[src/rtl/mc_ctrl_pkg.sv]
// Shared encodings for the multicycle RV32I control FSM: states, opcodes and
// datapath select codes used by the controller and its output decoder.
package mc_ctrl_pkg;

  typedef enum logic [3:0] {
    S_FETCH    = 4'd0,
    S_DECODE   = 4'd1,
    S_MEMADR   = 4'd2,
    S_MEMREAD  = 4'd3,
    S_MEMWB    = 4'd4,
    S_MEMWRITE = 4'd5,
    S_EXECR    = 4'd6,
    S_ALUWB    = 4'd7,
    S_EXECI    = 4'd8,
    S_JAL      = 4'd9,
    S_BEQ      = 4'd10,
    S_AUIPC    = 4'd11,
    S_TRAP     = 4'd12
  } state_t;

  localparam logic [6:0] OP_LOAD   = 7'b0000011;
  localparam logic [6:0] OP_STORE  = 7'b0100011;
  localparam logic [6:0] OP_R_TYPE = 7'b0110011;
  localparam logic [6:0] OP_I_TYPE = 7'b0010011;
  localparam logic [6:0] OP_B_TYPE = 7'b1100011;
  localparam logic [6:0] OP_JAL    = 7'b1101111;
  localparam logic [6:0] OP_AUIPC  = 7'b0010111;

  localparam logic [1:0] RES_ALUOUT    = 2'b00;
  localparam logic [1:0] RES_MEMDATA   = 2'b01;
  localparam logic [1:0] RES_ALURESULT = 2'b10;

  localparam logic [1:0] SRCA_PC    = 2'b00;
  localparam logic [1:0] SRCA_OLDPC = 2'b01;
  localparam logic [1:0] SRCA_RS1   = 2'b10;

  localparam logic [1:0] SRCB_RS2  = 2'b00;
  localparam logic [1:0] SRCB_IMM  = 2'b01;
  localparam logic [1:0] SRCB_FOUR = 2'b10;

  localparam logic [1:0] ALUOP_ADD    = 2'b00;
  localparam logic [1:0] ALUOP_DECODE = 2'b10;

  // True when leaving this state back to FETCH completes an instruction.
  function automatic logic retiring_state(state_t s);
    return (s == S_MEMWB) || (s == S_MEMWRITE) || (s == S_ALUWB) || (s == S_BEQ);
  endfunction

endpackage

[src/rtl/mc_ctrl_outdec.sv]
// Combinational state-to-control decoder for the multicycle core, including
// the mem_ready/zero gated enables and the write-enable kill during reset.
module mc_ctrl_outdec
  import mc_ctrl_pkg::*;
(
  input  state_t     state,
  input  logic       reset,
  input  logic       mem_ready,
  input  logic       zero,
  output logic       pc_write,
  output logic       ir_write,
  output logic       adr_src,
  output logic       mem_write,
  output logic       reg_write,
  output logic [1:0] result_src,
  output logic [1:0] alu_src_a,
  output logic [1:0] alu_src_b,
  output logic [1:0] aluop
);

  logic pc_write_raw;
  logic ir_write_raw;
  logic mem_write_raw;
  logic reg_write_raw;

  always_comb begin
    pc_write_raw  = 1'b0;
    ir_write_raw  = 1'b0;
    mem_write_raw = 1'b0;
    reg_write_raw = 1'b0;
    adr_src       = 1'b0;
    result_src    = 2'b00;
    alu_src_a     = 2'b00;
    alu_src_b     = 2'b00;
    aluop         = 2'b00;
    case (state)
      S_FETCH: begin
        alu_src_a    = SRCA_PC;
        alu_src_b    = SRCB_FOUR;
        aluop        = ALUOP_ADD;
        result_src   = RES_ALURESULT;
        ir_write_raw = mem_ready;
        pc_write_raw = mem_ready;
      end
      S_DECODE: begin
        alu_src_a = SRCA_OLDPC;
        alu_src_b = SRCB_IMM;
        aluop     = ALUOP_ADD;
      end
      S_MEMADR: begin
        alu_src_a = SRCA_RS1;
        alu_src_b = SRCB_IMM;
        aluop     = ALUOP_ADD;
      end
      S_MEMREAD: begin
        adr_src    = 1'b1;
        result_src = RES_ALUOUT;
      end
      S_MEMWB: begin
        result_src    = RES_MEMDATA;
        reg_write_raw = 1'b1;
      end
      S_MEMWRITE: begin
        adr_src       = 1'b1;
        result_src    = RES_ALUOUT;
        mem_write_raw = 1'b1;
      end
      S_EXECR: begin
        alu_src_a = SRCA_RS1;
        alu_src_b = SRCB_RS2;
        aluop     = ALUOP_DECODE;
      end
      S_EXECI: begin
        alu_src_a = SRCA_RS1;
        alu_src_b = SRCB_IMM;
        aluop     = ALUOP_DECODE;
      end
      S_AUIPC: begin
        alu_src_a = SRCA_OLDPC;
        alu_src_b = SRCB_IMM;
        aluop     = ALUOP_DECODE;
      end
      S_ALUWB: begin
        result_src    = RES_ALUOUT;
        reg_write_raw = 1'b1;
      end
      S_JAL: begin
        alu_src_a    = SRCA_OLDPC;
        alu_src_b    = SRCB_FOUR;
        aluop        = ALUOP_ADD;
        result_src   = RES_ALUOUT;
        pc_write_raw = 1'b1;
      end
      S_BEQ: begin
        // ALU decoder turns ALUOP_DECODE into subtract for branch opcodes.
        alu_src_a    = SRCA_RS1;
        alu_src_b    = SRCB_RS2;
        aluop        = ALUOP_DECODE;
        result_src   = RES_ALUOUT;
        pc_write_raw = zero;
      end
      default: ;
    endcase
  end

  assign pc_write  = pc_write_raw  & ~reset;
  assign ir_write  = ir_write_raw  & ~reset;
  assign mem_write = mem_write_raw & ~reset;
  assign reg_write = reg_write_raw & ~reset;

endmodule

[src/rtl/mc_controller.sv]
// Main control FSM of the multicycle RV32I core: state register, next-state
// logic, sticky illegal-instruction flag and retired-instruction counter.
module mc_controller
  import mc_ctrl_pkg::*;
#(
  parameter int CNT_W = 32
) (
  input  logic             clk,
  input  logic             reset,
  input  logic [6:0]       opcode,
  input  logic             zero,
  input  logic             mem_ready,
  output logic             pc_write,
  output logic             ir_write,
  output logic             adr_src,
  output logic             mem_write,
  output logic             reg_write,
  output logic [1:0]       result_src,
  output logic [1:0]       alu_src_a,
  output logic [1:0]       alu_src_b,
  output logic [1:0]       aluop,
  output logic             illegal,
  output logic [3:0]       state,
  output logic [CNT_W-1:0] instret
);

  state_t             state_q, state_d;
  logic               illegal_q;
  logic [CNT_W-1:0]   instret_q;
  logic               retire;

  always_comb begin
    state_d = state_q;
    case (state_q)
      S_FETCH:    state_d = mem_ready ? S_DECODE : S_FETCH;
      S_DECODE: begin
        case (opcode)
          OP_LOAD, OP_STORE: state_d = S_MEMADR;
          OP_R_TYPE:         state_d = S_EXECR;
          OP_I_TYPE:         state_d = S_EXECI;
          OP_B_TYPE:         state_d = S_BEQ;
          OP_JAL:            state_d = S_JAL;
          OP_AUIPC:          state_d = S_AUIPC;
          default:           state_d = S_TRAP;
        endcase
      end
      S_MEMADR:   state_d = (opcode == OP_LOAD) ? S_MEMREAD : S_MEMWRITE;
      S_MEMREAD:  state_d = mem_ready ? S_MEMWB : S_MEMREAD;
      S_MEMWB:    state_d = S_FETCH;
      S_MEMWRITE: state_d = mem_ready ? S_FETCH : S_MEMWRITE;
      S_EXECR:    state_d = S_ALUWB;
      S_EXECI:    state_d = S_ALUWB;
      S_AUIPC:    state_d = S_ALUWB;
      S_JAL:      state_d = S_ALUWB;
      S_ALUWB:    state_d = S_FETCH;
      S_BEQ:      state_d = S_FETCH;
      S_TRAP:     state_d = S_TRAP;
      default:    state_d = S_TRAP;
    endcase
  end

  assign retire = retiring_state(state_q) && (state_d == S_FETCH);

  always_ff @(posedge clk) begin
    if (reset) begin
      state_q   <= S_FETCH;
      illegal_q <= 1'b0;
      instret_q <= '0;
    end else begin
      state_q <= state_d;
      if (state_d == S_TRAP) illegal_q <= 1'b1;
      if (retire) instret_q <= instret_q + CNT_W'(1);
    end
  end

  mc_ctrl_outdec u_outdec (
    .state      (state_q),
    .reset      (reset),
    .mem_ready  (mem_ready),
    .zero       (zero),
    .pc_write   (pc_write),
    .ir_write   (ir_write),
    .adr_src    (adr_src),
    .mem_write  (mem_write),
    .reg_write  (reg_write),
    .result_src (result_src),
    .alu_src_a  (alu_src_a),
    .alu_src_b  (alu_src_b),
    .aluop      (aluop)
  );

  assign state   = state_q;
  assign illegal = illegal_q;
  assign instret = instret_q;

endmodule

[config.mk]
export PLATFORM = asap7
export DESIGN_NAME = mc_controller
export DESIGN_NICKNAME = d
export VERILOG_FILES = /design/src/rtl/mc_ctrl_pkg.sv /design/src/rtl/mc_ctrl_outdec.sv /design/src/rtl/mc_controller.sv
export SDC_FILE = /design/constraint.sdc
export NUM_CORES = 1
export LEC_CHECK = 0
export BUFFER_PORTS_ARGS = -buffer_cell BUFx4_ASAP7_75t_R
export CAP_MARGIN = 5
export CORE_UTILIZATION = 45
export CORNER = TC
export DETAILED_ROUTE_END_ITERATION = 7
export MAX_ROUTING_LAYER = M5
export PLACE_DENSITY = 0.69
export SYNTH_ARGS = -nofsm -noshare
export SYNTH_HDL_FRONTEND = slang
export SYNTH_HIERARCHICAL = 1
export SYNTH_MINIMUM_KEEP_SIZE = 0
export SYNTH_SLANG_ARGS = --single-unit
[constraint.sdc]
# times in ps, capacitances in fF
create_clock -name clk -period 440 [get_ports clk]
set_input_delay 44 -clock clk [delete_from_list [all_inputs] [get_ports clk]]
set_output_delay 44 -clock clk [all_outputs]
set_load 2 [all_outputs]
==> qor.yml, run 1 <==
setup_path:
  cp.required_ps: 396
  path_buf_inv: 3
  crit_path_cell_trace: "INVx2 -> BUFx3 -> XOR2x1 -> XNOR2x1 -> AND2x4 -> BUFx4"
  startpoint_type: "flop"
  critical_path_arrival_ps: 315
  critPathTopFamily: "buffers and inverters"
  critical-path-slowest-cell: "DFFHQNx1"
  cp_slowest_stage_delay_ps: 88
  cp_max_fo: 11
  path_class: "flop to output pin"
  cp-end-kind: "output pin"
placement:
  dp_hpwl_um: 565
  portBuffers: 59
  routabilityCongestion: 0.590
synthesis:
  synthAdderAreaFrac_pct: 0.352
  async_reset_ff_share_pct: 0
  yosysTopAreaCellShare_pct: 28.9
  synth_top_area_cell: "DFFHQNx1"
  ys_seq_area_share_pct: 28.9
  ys_warn_count: 33
  synth_compound_area_share_pct: 24.3
  yosys_register_bits: 37
  synth-xor-area-share_pct: 4.89
  yosys-top-cells-count: "INVx1 (48), DFFHQNx1 (37), OA21x2 (21), OR3x1 (21), AND3x1 (19)"
  yosysMostFrequentCell: "INVx1"
  synth_comb_area_leader: "simple AND/OR/NAND/NOR gates"
  synth_cells: 316
  synth_simple_gate_area_share_pct: 30.3
  synth.avg_cell_area_um2: 0.118
  yosys-top-cells-area: "DFFHQNx1 (29%), OA21x2 (5.7%), INVx1 (5.6%), OR3x1 (4.9%), AND3x1 (4.5%)"
  synth_flop_cell: "DFFHQNx1"
  netlist_area_um2: 37.3
  synth_cell_types: 39
  synth_nets: 327
global_routing:
  grt_max_degree: 29
  grt_usage_pct: 9.63
  grt_pass1_vias: 2752
  grt_pass1_wl_um: 1210
  grt_overflow: 0
clock_network:
  cts.sinks: 37
  clk_latency_ps: 54
  cts_resized: 0
  hold_buffers: 0
  clockBufferDepth: 2
  post-cts-setup-buffers: 0
  cts-root-buf: "BUFx2"
  cts_tree: "built"
  cts_max_level: 2
  numCtsBuffers: 5
  path_clk_slew_ps: 35
power:
  combPwrFrac_pct: 46.0
  p_per_area_nw_per_um2: 6790
  switching_share_pct: 37.8
  power.share.clock_pct: 16.6
  pwr-share-seq_pct: 37.4
  p_int_mw: 0.188
  ir_worst_vdd_mv: 1.46
  leakagePower_nw: 46.1
  net-switching-power_mw: 0.114
die:
  ioPinCount: 61
  die_h_um: 11.1
  dieArea_um2: 123
  core-area_um2: 80.8
  initial_core_util_pct: 46.1
  fp.dieW_um: 11.1
  row_count: 33
sta:
  drv_slew: 0
  max_freq_ghz: 2.79
  worst_pin_slew_ps: 183
  period_share_pct: 81.6
  grt_setup_unrepaired: "no"
  slew_headroom_pct: 42.8
  setup_tns_ps: 0
  hold_violations: 0
  setup_viol: 0
  min_period_ps: 359
  fin_skew_ps: 5.55
  whs_ps: 15.3
routing:
  drc: 0
  first_iter_violations: 78
  antenna_left: 0
  wl_m3_um: 349
  first_pass_iters: 3
  route.m4.wl_um: 60
  wl_per_cell_um: 1.67
  vias: 2907
  vias_per_cell: 6.65
  finalWirelength_um: 728
  wl_m2_um: 297
final_layout:
  utilization_pct: 55.0
  drive_above_1_share_pct: 39.4
  nets: 382
  area_growth_pct: 19.2
  antenna_cells: 0
outcome:
  status: "finished clean"
hold_path:
  hold_path.class: "input port to flop"
run:
  drv_cap: 0
## per-stage QoR
stage	worst slack (ps)	cell area (µm²)	total power, mW	instances
6_report	81.1	44.5	0.302	437
3_3_place_gp	91.4	43.9	0.257	430
2_1_floorplan	123	37.3	0.226	316
5_1_grt	71.6	44.5	0.313	437
4_1_cts	82.4	44.5	0.304	437
3_5_place_dp	90.2	43.9	0.257	430
## power by group through the flow
stage	clock, mW	combinational, mW	sequential (mW)
CTS	0.0506	0.140	0.113
global route	0.0533	0.146	0.113
finish	0.0502	0.139	0.113
global placement	0	0.140	0.117
detailed placement	0	0.140	0.117
floorplan	0	0.113	0.113
## flip-flops by register name, summed over array words and instances (netlist names)
| register | count |
|---|---|
| instret | 32 |
| state | 4 |
| illegal | 1 |
## final timing paths
path               startpoint           end  slack, ps  depth (start not counted)
setup / recovery     state[0]  alu_src_b[0]         81                          6
hold / removal          reset      state[1]         15                          2
setup reg to reg   instret[8]   instret[25]         88                          6
hold reg to reg   instret[11]   instret[11]         58                          1
## worst register-to-register path, stage delays in order, from the launching register on
cell and delay [ps]:
DFFHQNx1 70, OR3x1 55, OR5x1 71, INVx2 12, AND4x2 60, AND5x1 50
OA21x2 22
## kinds of logic after synthesis
logic type	count (synthesis)
other	1
AO/OA/AOI/OAI	78
flip-flops	37
adder cells (fa/ha/maj)	1
buffers and inverters	69
AND/OR/NAND/NOR	119
XOR/XNOR	11
## cells in the final DEF (no fill, tap or decap), drive strengths merged
master / instances
BUF: 70
OR3: 21
OA211: 7
XNOR2: 9
NAND2: 6
AND2: 16
AO221: 1
AO211: 3
XOR2: 2
OR5: 3
AND4: 15
OR2: 7
INV: 54
AO22: 2
NOR3: 1
AND3: 19
AO32: 1
AOI211: 6
AOI21: 12
AO21: 17
OR4: 15
DFFHQN: 37
TIELO: 1
AND5: 2
NOR2: 14
OA21: 21
MAJ: 1
OAI21: 8
## per-layer routing
| layer | vias up | track usage (%) | part of all wire [%] |
|---|---|---|---|
| M1 | 1197 | - | - |
| M2 | 1535 | 16.5 | 41 |
| M3 | 150 | 14.7 | 48 |
| M4 | 25 | 2.56 | 8.2 |
| M5 | 0 | 2.25 | 2.7 |
| M6 | 0 | - | 0 |
| M7 | - | - | 0 |
## final cells by class
type | count | area [µm²]
fillers | 451 | 36.4
well taps | 66 | 1.92
inverters | 54 | 2.48
clock buffers | 7 | 0.554
flip-flops and latches | 37 | 10.8
repair buffers | 63 | 6.37
tie cells | 1 | 0.0437
multi-input cells | 209 | 22.3
Note: power is estimated with default switching activity, not from simulation.
==> inputs of run 2 (changes only) <==
PLACE_DENSITY = 0.71   (was 0.69)
clock period = 290 ps   (was 440 ps; I/O delays follow)
==> run 2 against run 1 <==
  * The run now ends with negative setup slack unresolved
  * Sequential share of layout area shrank 4.1 points
  * Cell area is 20% higher
  * Via count is 17% higher
  * Non-clock buffer count increased by 78
  * Critical endpoint is now instret[21]
==> qor.yml, run 2 (synthesis gave the netlist of run 1 again) <==
outcome:
  status: "finished, violations left"
  violations: "negative setup slack"
routing:
  vias_per_cell: 6.58
  finalWirelength_um: 855
  first_iter_violations: 49
  antenna_left: 0
  vias: 3403
  first_pass_iters: 3
  drc: 0
  wl_m3_um: 421
  wl_per_cell_um: 1.65
  route.m4.wl_um: 62
  wl_m2_um: 343
power:
  leakagePower_nw: 64.0
  power.share.clock_pct: 16.3
  total_power_mw: 0.577
  net-switching-power_mw: 0.209
  combPwrFrac_pct: 55.0
  ir_worst_vdd_mv: 3.07
  p_per_area_nw_per_um2: 10800
  pwr-share-seq_pct: 28.7
  switching_share_pct: 36.3
  p_int_mw: 0.367
setup_path:
  reg2reg_to: "instret[21]"
  r2r-start: "instret[9]"
  rr_worst_depth: 6
  cp-end-kind: "flop"
  path_class: "flop to flop"
  rrSetupSlack_ps: -9
  startpoint: "instret[9]"
  critical-path-slowest-cell: "DFFHQNx1"
  startpoint_type: "flop"
  cp_slowest_stage_delay_ps: 63
  cp.required_ps: 332
  cp_max_fo: 7
  setup.worst_path.end: "instret[21]"
  critPathTopFamily: "simple AND/OR/NAND/NOR gates"
  crit_path_cell_trace: "OR3x1 -> OR5x1 -> BUFx3 -> OR4x2 -> OR3x1 -> AOI21x1"
  critical_path_arrival_ps: 341
  path_depth: 6
  critPathMostFrequentCell: "OR3x1"
  path_buf_inv: 1
sta:
  setup_ws_ps: -9.10
  hold_violations: 0
  fin_skew_ps: 6.90
  min_period_ps: 299
  whs_ps: 12.0
  worst_pin_slew_ps: 59.8
  grt_setup_unrepaired: "yes"
  slew_headroom_pct: 81.3
  drv_slew: 0
  period_share_pct: 103
  setup_viol: 10
  max_freq_ghz: 3.34
clock_network:
  numCtsBuffers: 5
  cts.sinks: 37
  clockBufferDepth: 2
  path_clk_slew_ps: 43
  cts_tree: "built"
  cts_max_level: 2
  clk_latency_ps: 57
  cts-root-buf: "BUFx2"
final_layout:
  num-fill-cells: 424
  fin_cells: 517
  largest_reg_flops: 32
  antenna_cells: 0
  area_growth_pct: 43.3
  final_common_cell: "BUFx3"
  drive_above_1_share_pct: 52.8
  utilization_pct: 66.1
  seq_area_um2: 10.8
  nets: 461
  final_cell_mix: "BUFx3 (70), BUFx4 (55), INVx1 (44)"
  multiInputGateArea_um2: 23.1
die:
  die_h_um: 11.1
  initial_core_util_pct: 46.1
  fp.dieW_um: 11.1
  core-area_um2: 80.8
  ioPinCount: 61
  row_count: 33
  dieArea_um2: 123
global_routing:
  grt_overflow: 0
  grt_pass1_vias: 3148
  grt_pass1_wl_um: 1360
  grt_max_degree: 24
  grt_usage_pct: 10.7
run:
  drv_cap: 0
placement:
  numPlacedInstances: 485
  portBuffers: 59
  pre_cts_slack_ps: -16.8
  routabilityCongestion: 0.573
  dp_hpwl_um: 639
hold_path:
  min_path_cells: 3
  hold_path.class: "input port to flop"
  hp-start: "reset"
## run 2: tightest hold or removal path, stage by stage
cell     delay, ps
BUFx2           13
BUFx4           34
AOI21x1         12
## run 2: metal layers
metal | share of wire, % | global-route usage [%] | up-vias
M4 | 7.3 | 1.58 | 44
M2 | 40 | 19.1 | 1812
M5 | 3.3 | 2.56 | 0
M3 | 49 | 16.6 | 190
M7 | 0 | - | -
M1 | - | - | 1357
M6 | 0 | - | 0
## run 2: what timing repair did
item                                    in CTS  in global routing
hold endpoints to repair                     4                  0
resized for setup                           20                 15
setup buffers                               14                  8
gates cloned                                 0                  1
pin swaps                                   15                 21
hold buffers                                 1                  0
endpoints found under the setup margin      29                 27
## run 2: final cells by class
class | instances | area share, %
clock inverter | 2 | 0.736
tie | 1 | 0.0818
sequential | 37 | 20.2
timing repair buffer | 141 | 26.2
clock buffer | 6 | 1.06
multi-input combinational | 210 | 43.3
tap | 66 | 3.60
inverter | 54 | 4.80
## run 2: how the worst min path moves through the flow
stage                             end  slack, ps
after detailed placement  instret[31]         65
after floorplan           instret[28]         53
after global routing      instret[21]         11
after CTS                 instret[21]         13
final                     instret[21]         12
after global placement    instret[16]         65
## run 2: through the flow
step | instance area [µm²] | setup TNS (ps)
CTS | 51.9 | -20.0
finish | 53.5 | -39.4
detailed placement | 48.9 | -93.0
global route | 53.5 | -148
floorplan | 37.4 | -248
global placement | 48.9 | -58.2
## run 2: power by group through the flow
| stage | clock network, mW | registers, mW | logic [mW] |
|---|---|---|---|
| 3_3_place_gp | 0 | 0.174 | 0.250 |
| 4_1_cts | 0.0943 | 0.165 | 0.287 |
| 3_5_place_dp | 0 | 0.174 | 0.251 |
| 2_1_floorplan | 0 | 0.171 | 0.171 |
| 6_report | 0.0940 | 0.166 | 0.317 |
| 5_1_grt | 0.0991 | 0.166 | 0.328 |
==> inputs of run 3 (changes only) <==
--- a/config.mk
+++ b/config.mk
@@ -14,2 +14,3 @@
 export PLACE_DENSITY = 0.71
+export REMOVE_ABC_BUFFERS = 1
 export SYNTH_ARGS = -nofsm -noshare
==> constraint.sdc (replaced) <==
# times in ps, capacitances in fF
create_clock -name clk -period 290 [get_ports clk]
set_input_delay 58 -clock clk [delete_from_list [all_inputs] [get_ports clk]]
set_output_delay 58 -clock clk [all_outputs]
set_load 2 [all_outputs]
==> run 3 against run 2 <==
  * The flow still finishes with violations (negative setup slack)
  * Non-clock buffer count increased by 11
  * Combinational power increased by 4%
  * Clock power decreased by 20%
  * Core utilization increased by 1.0 points
  * Global-route usage increased by 0.52 points
  * Worst hold slack improved by 22 ps
  * Count of clock-buffer cells in the layout increased by 2
  * Die area unchanged
  * Via count decreased by 2.5%
  * First-iteration DRC count decreased by 2.0%
  * Sequential share of layout area decreased by 0.31 points
  * Critical endpoint is now pc_write
==> qor.yml, run 3 (synthesis gave the netlist of run 1 again) <==
clock_network:
  cts_max_level: 2
  path_clk_slew_ps: 34
  clockBufferDepth: 2
  numCtsBuffers: 5
  cts_tree: "built"
  cts.sinks: 37
  hold_buffers: 0
  clk_latency_ps: 53
  cts-root-buf: "BUFx2"
sta:
  setup_viol: 30
  setup_ws_ps: -20.0
  fin_skew_ps: 4.93
  max_freq_ghz: 3.23
  grt_setup_unrepaired: "yes"
  period_share_pct: 107
  whs_ps: 33.6
  min_period_ps: 310
  worst_pin_slew_ps: 68.5
  slew_headroom_pct: 78.6
  hold_violations: 0
  drv_slew: 0
  setup_tns_ps: -290
die:
  fp.dieW_um: 11.1
  row_count: 33
  ioPinCount: 61
  initial_core_util_pct: 46.1
  dieArea_um2: 123
  die_h_um: 11.1
  core-area_um2: 80.8
final_layout:
  final_cell_mix: "BUFx3 (76), BUFx4 (49), INVx1 (46)"
  utilization_pct: 67.2
  drive_above_1_share_pct: 53.6
  final_common_cell: "BUFx3"
  area_growth_pct: 45.5
  antenna_cells: 0
  largest_reg_flops: 32
  nets: 471
  fin_area_um2: 54.3
  num-fill-cells: 412
power:
  net-switching-power_mw: 0.203
  p_per_area_nw_per_um2: 10500
  leakagePower_nw: 66.5
  p_int_mw: 0.368
  ir_worst_vdd_mv: 2.69
  switching_share_pct: 35.5
  power.share.clock_pct: 13.2
  pwr-share-seq_pct: 29.0
  combPwrFrac_pct: 57.8
setup_path:
  startpoint_type: "flop"
  path_class: "flop to output pin"
  startpoint: "state[0]"
  cp_max_fo: 6
  critical_path_arrival_ps: 252
  r2r-start: "state[3]"
  rr_worst_depth: 6
  cp-end-kind: "output pin"
  rrSetupSlack_ps: -13
  reg2reg_to: "instret[21]"
  setup.worst_path.end: "pc_write"
  cp.required_ps: 232
routing:
  top_layer: "M5"
  vias_per_cell: 6.29
  drc: 0
  route.m4.wl_um: 60
  finalWirelength_um: 864
  wl_per_cell_um: 1.64
  wl_m3_um: 454
  antenna_left: 0
  first_iter_violations: 48
  first_pass_iters: 3
  vias: 3317
  wl_m2_um: 328
global_routing:
  grt_usage_pct: 11.2
  grt_max_degree: 21
  grt_pass1_vias: 3286
  grt_pass1_wl_um: 1410
  grt_overflow: 0
outcome:
  status: "finished, violations left"
  violations: "negative setup slack"
placement:
  dpl_cell_area_um2: 49.7
  routabilityCongestion: 0.583
  pre_cts_slack_ps: -30.3
  portBuffers: 59
  dp_hpwl_um: 638
hold_path:
  hold_path.class: "input port to flop"
run:
  drv_cap: 0
run 3: changes by cell type in the layout (fill, tap and decap cells not counted), moves of 2 or more:
| cell | previous run | this run |
|---|---|---|
| BUFx2 | 6 | 10 |
| BUFx3 | 70 | 76 |
| BUFx6f | 11 | 19 |
| INVx2 | 8 | 5 |
| NAND2x2 | 1 | 3 |
| AND4x1 | 11 | 13 |
| AND4x2 | 4 | 2 |
| BUFx4 | 55 | 49 |
| INVx1 | 44 | 46 |
| NAND2x1 | 5 | 3 |
run 3: power by group through the flow:
stage	registers, mW	logic (mW)	clock network, mW
after floorplan	0.180	0.142	0
after global placement	0.175	0.258	0
after detailed placement	0.175	0.259	0
after CTS	0.166	0.305	0.0765
after global routing	0.166	0.342	0.0807
final	0.166	0.330	0.0754
run 3: cell type report:
class | count | area [µm²] | area share, %
multi-input combinational | 209 | 23.0 | 42.4
tie | 1 | 0.0437 | 0.0806
tap | 66 | 1.92 | 3.55
inverter | 54 | 2.54 | 4.67
sequential | 37 | 10.8 | 19.9
timing repair buffer | 152 | 15.4 | 28.4
clock buffer | 8 | 0.583 | 1.07
run 3: through the flow:
stage,power [mW],cells
floorplan,0.322,301
global placement,0.434,493
detailed placement,0.434,493
CTS,0.547,516
global route,0.589,527
finish,0.571,527
run 3: worst max-delay path: stages (launching register included):
cell	delay, ps
DFFHQNx1	65
INVx2	14
BUFx6f	23
AND2x4	21
AO32x1	30
OA21x2	26
BUFx6f	18
run 3: how the worst min path moves through the flow:
stage	to	from	slack, ps	depth (start not counted)
final	instret[16]	reset	34	2
after global routing	instret[21]	reset	31	2
after CTS	instret[21]	reset	31	2
after detailed placement	illegal	illegal	66	2
after global placement	illegal	illegal	67	2
after floorplan	instret[10]	reset	53	1
run 3: repair_timing:
action	CTS	global route
gates resized for setup	36	14
pin swaps	23	23
endpoints found under the setup margin	32	41
setup buffers	13	11
cloned	3	0
run 3: layer usage:
layer	vias to the layer above	track usage (%)
M7	-	-
M6	0	-
M5	0	2.12
M4	32	2.33
M3	167	19.2
M2	1743	17.9
M1	1375	-
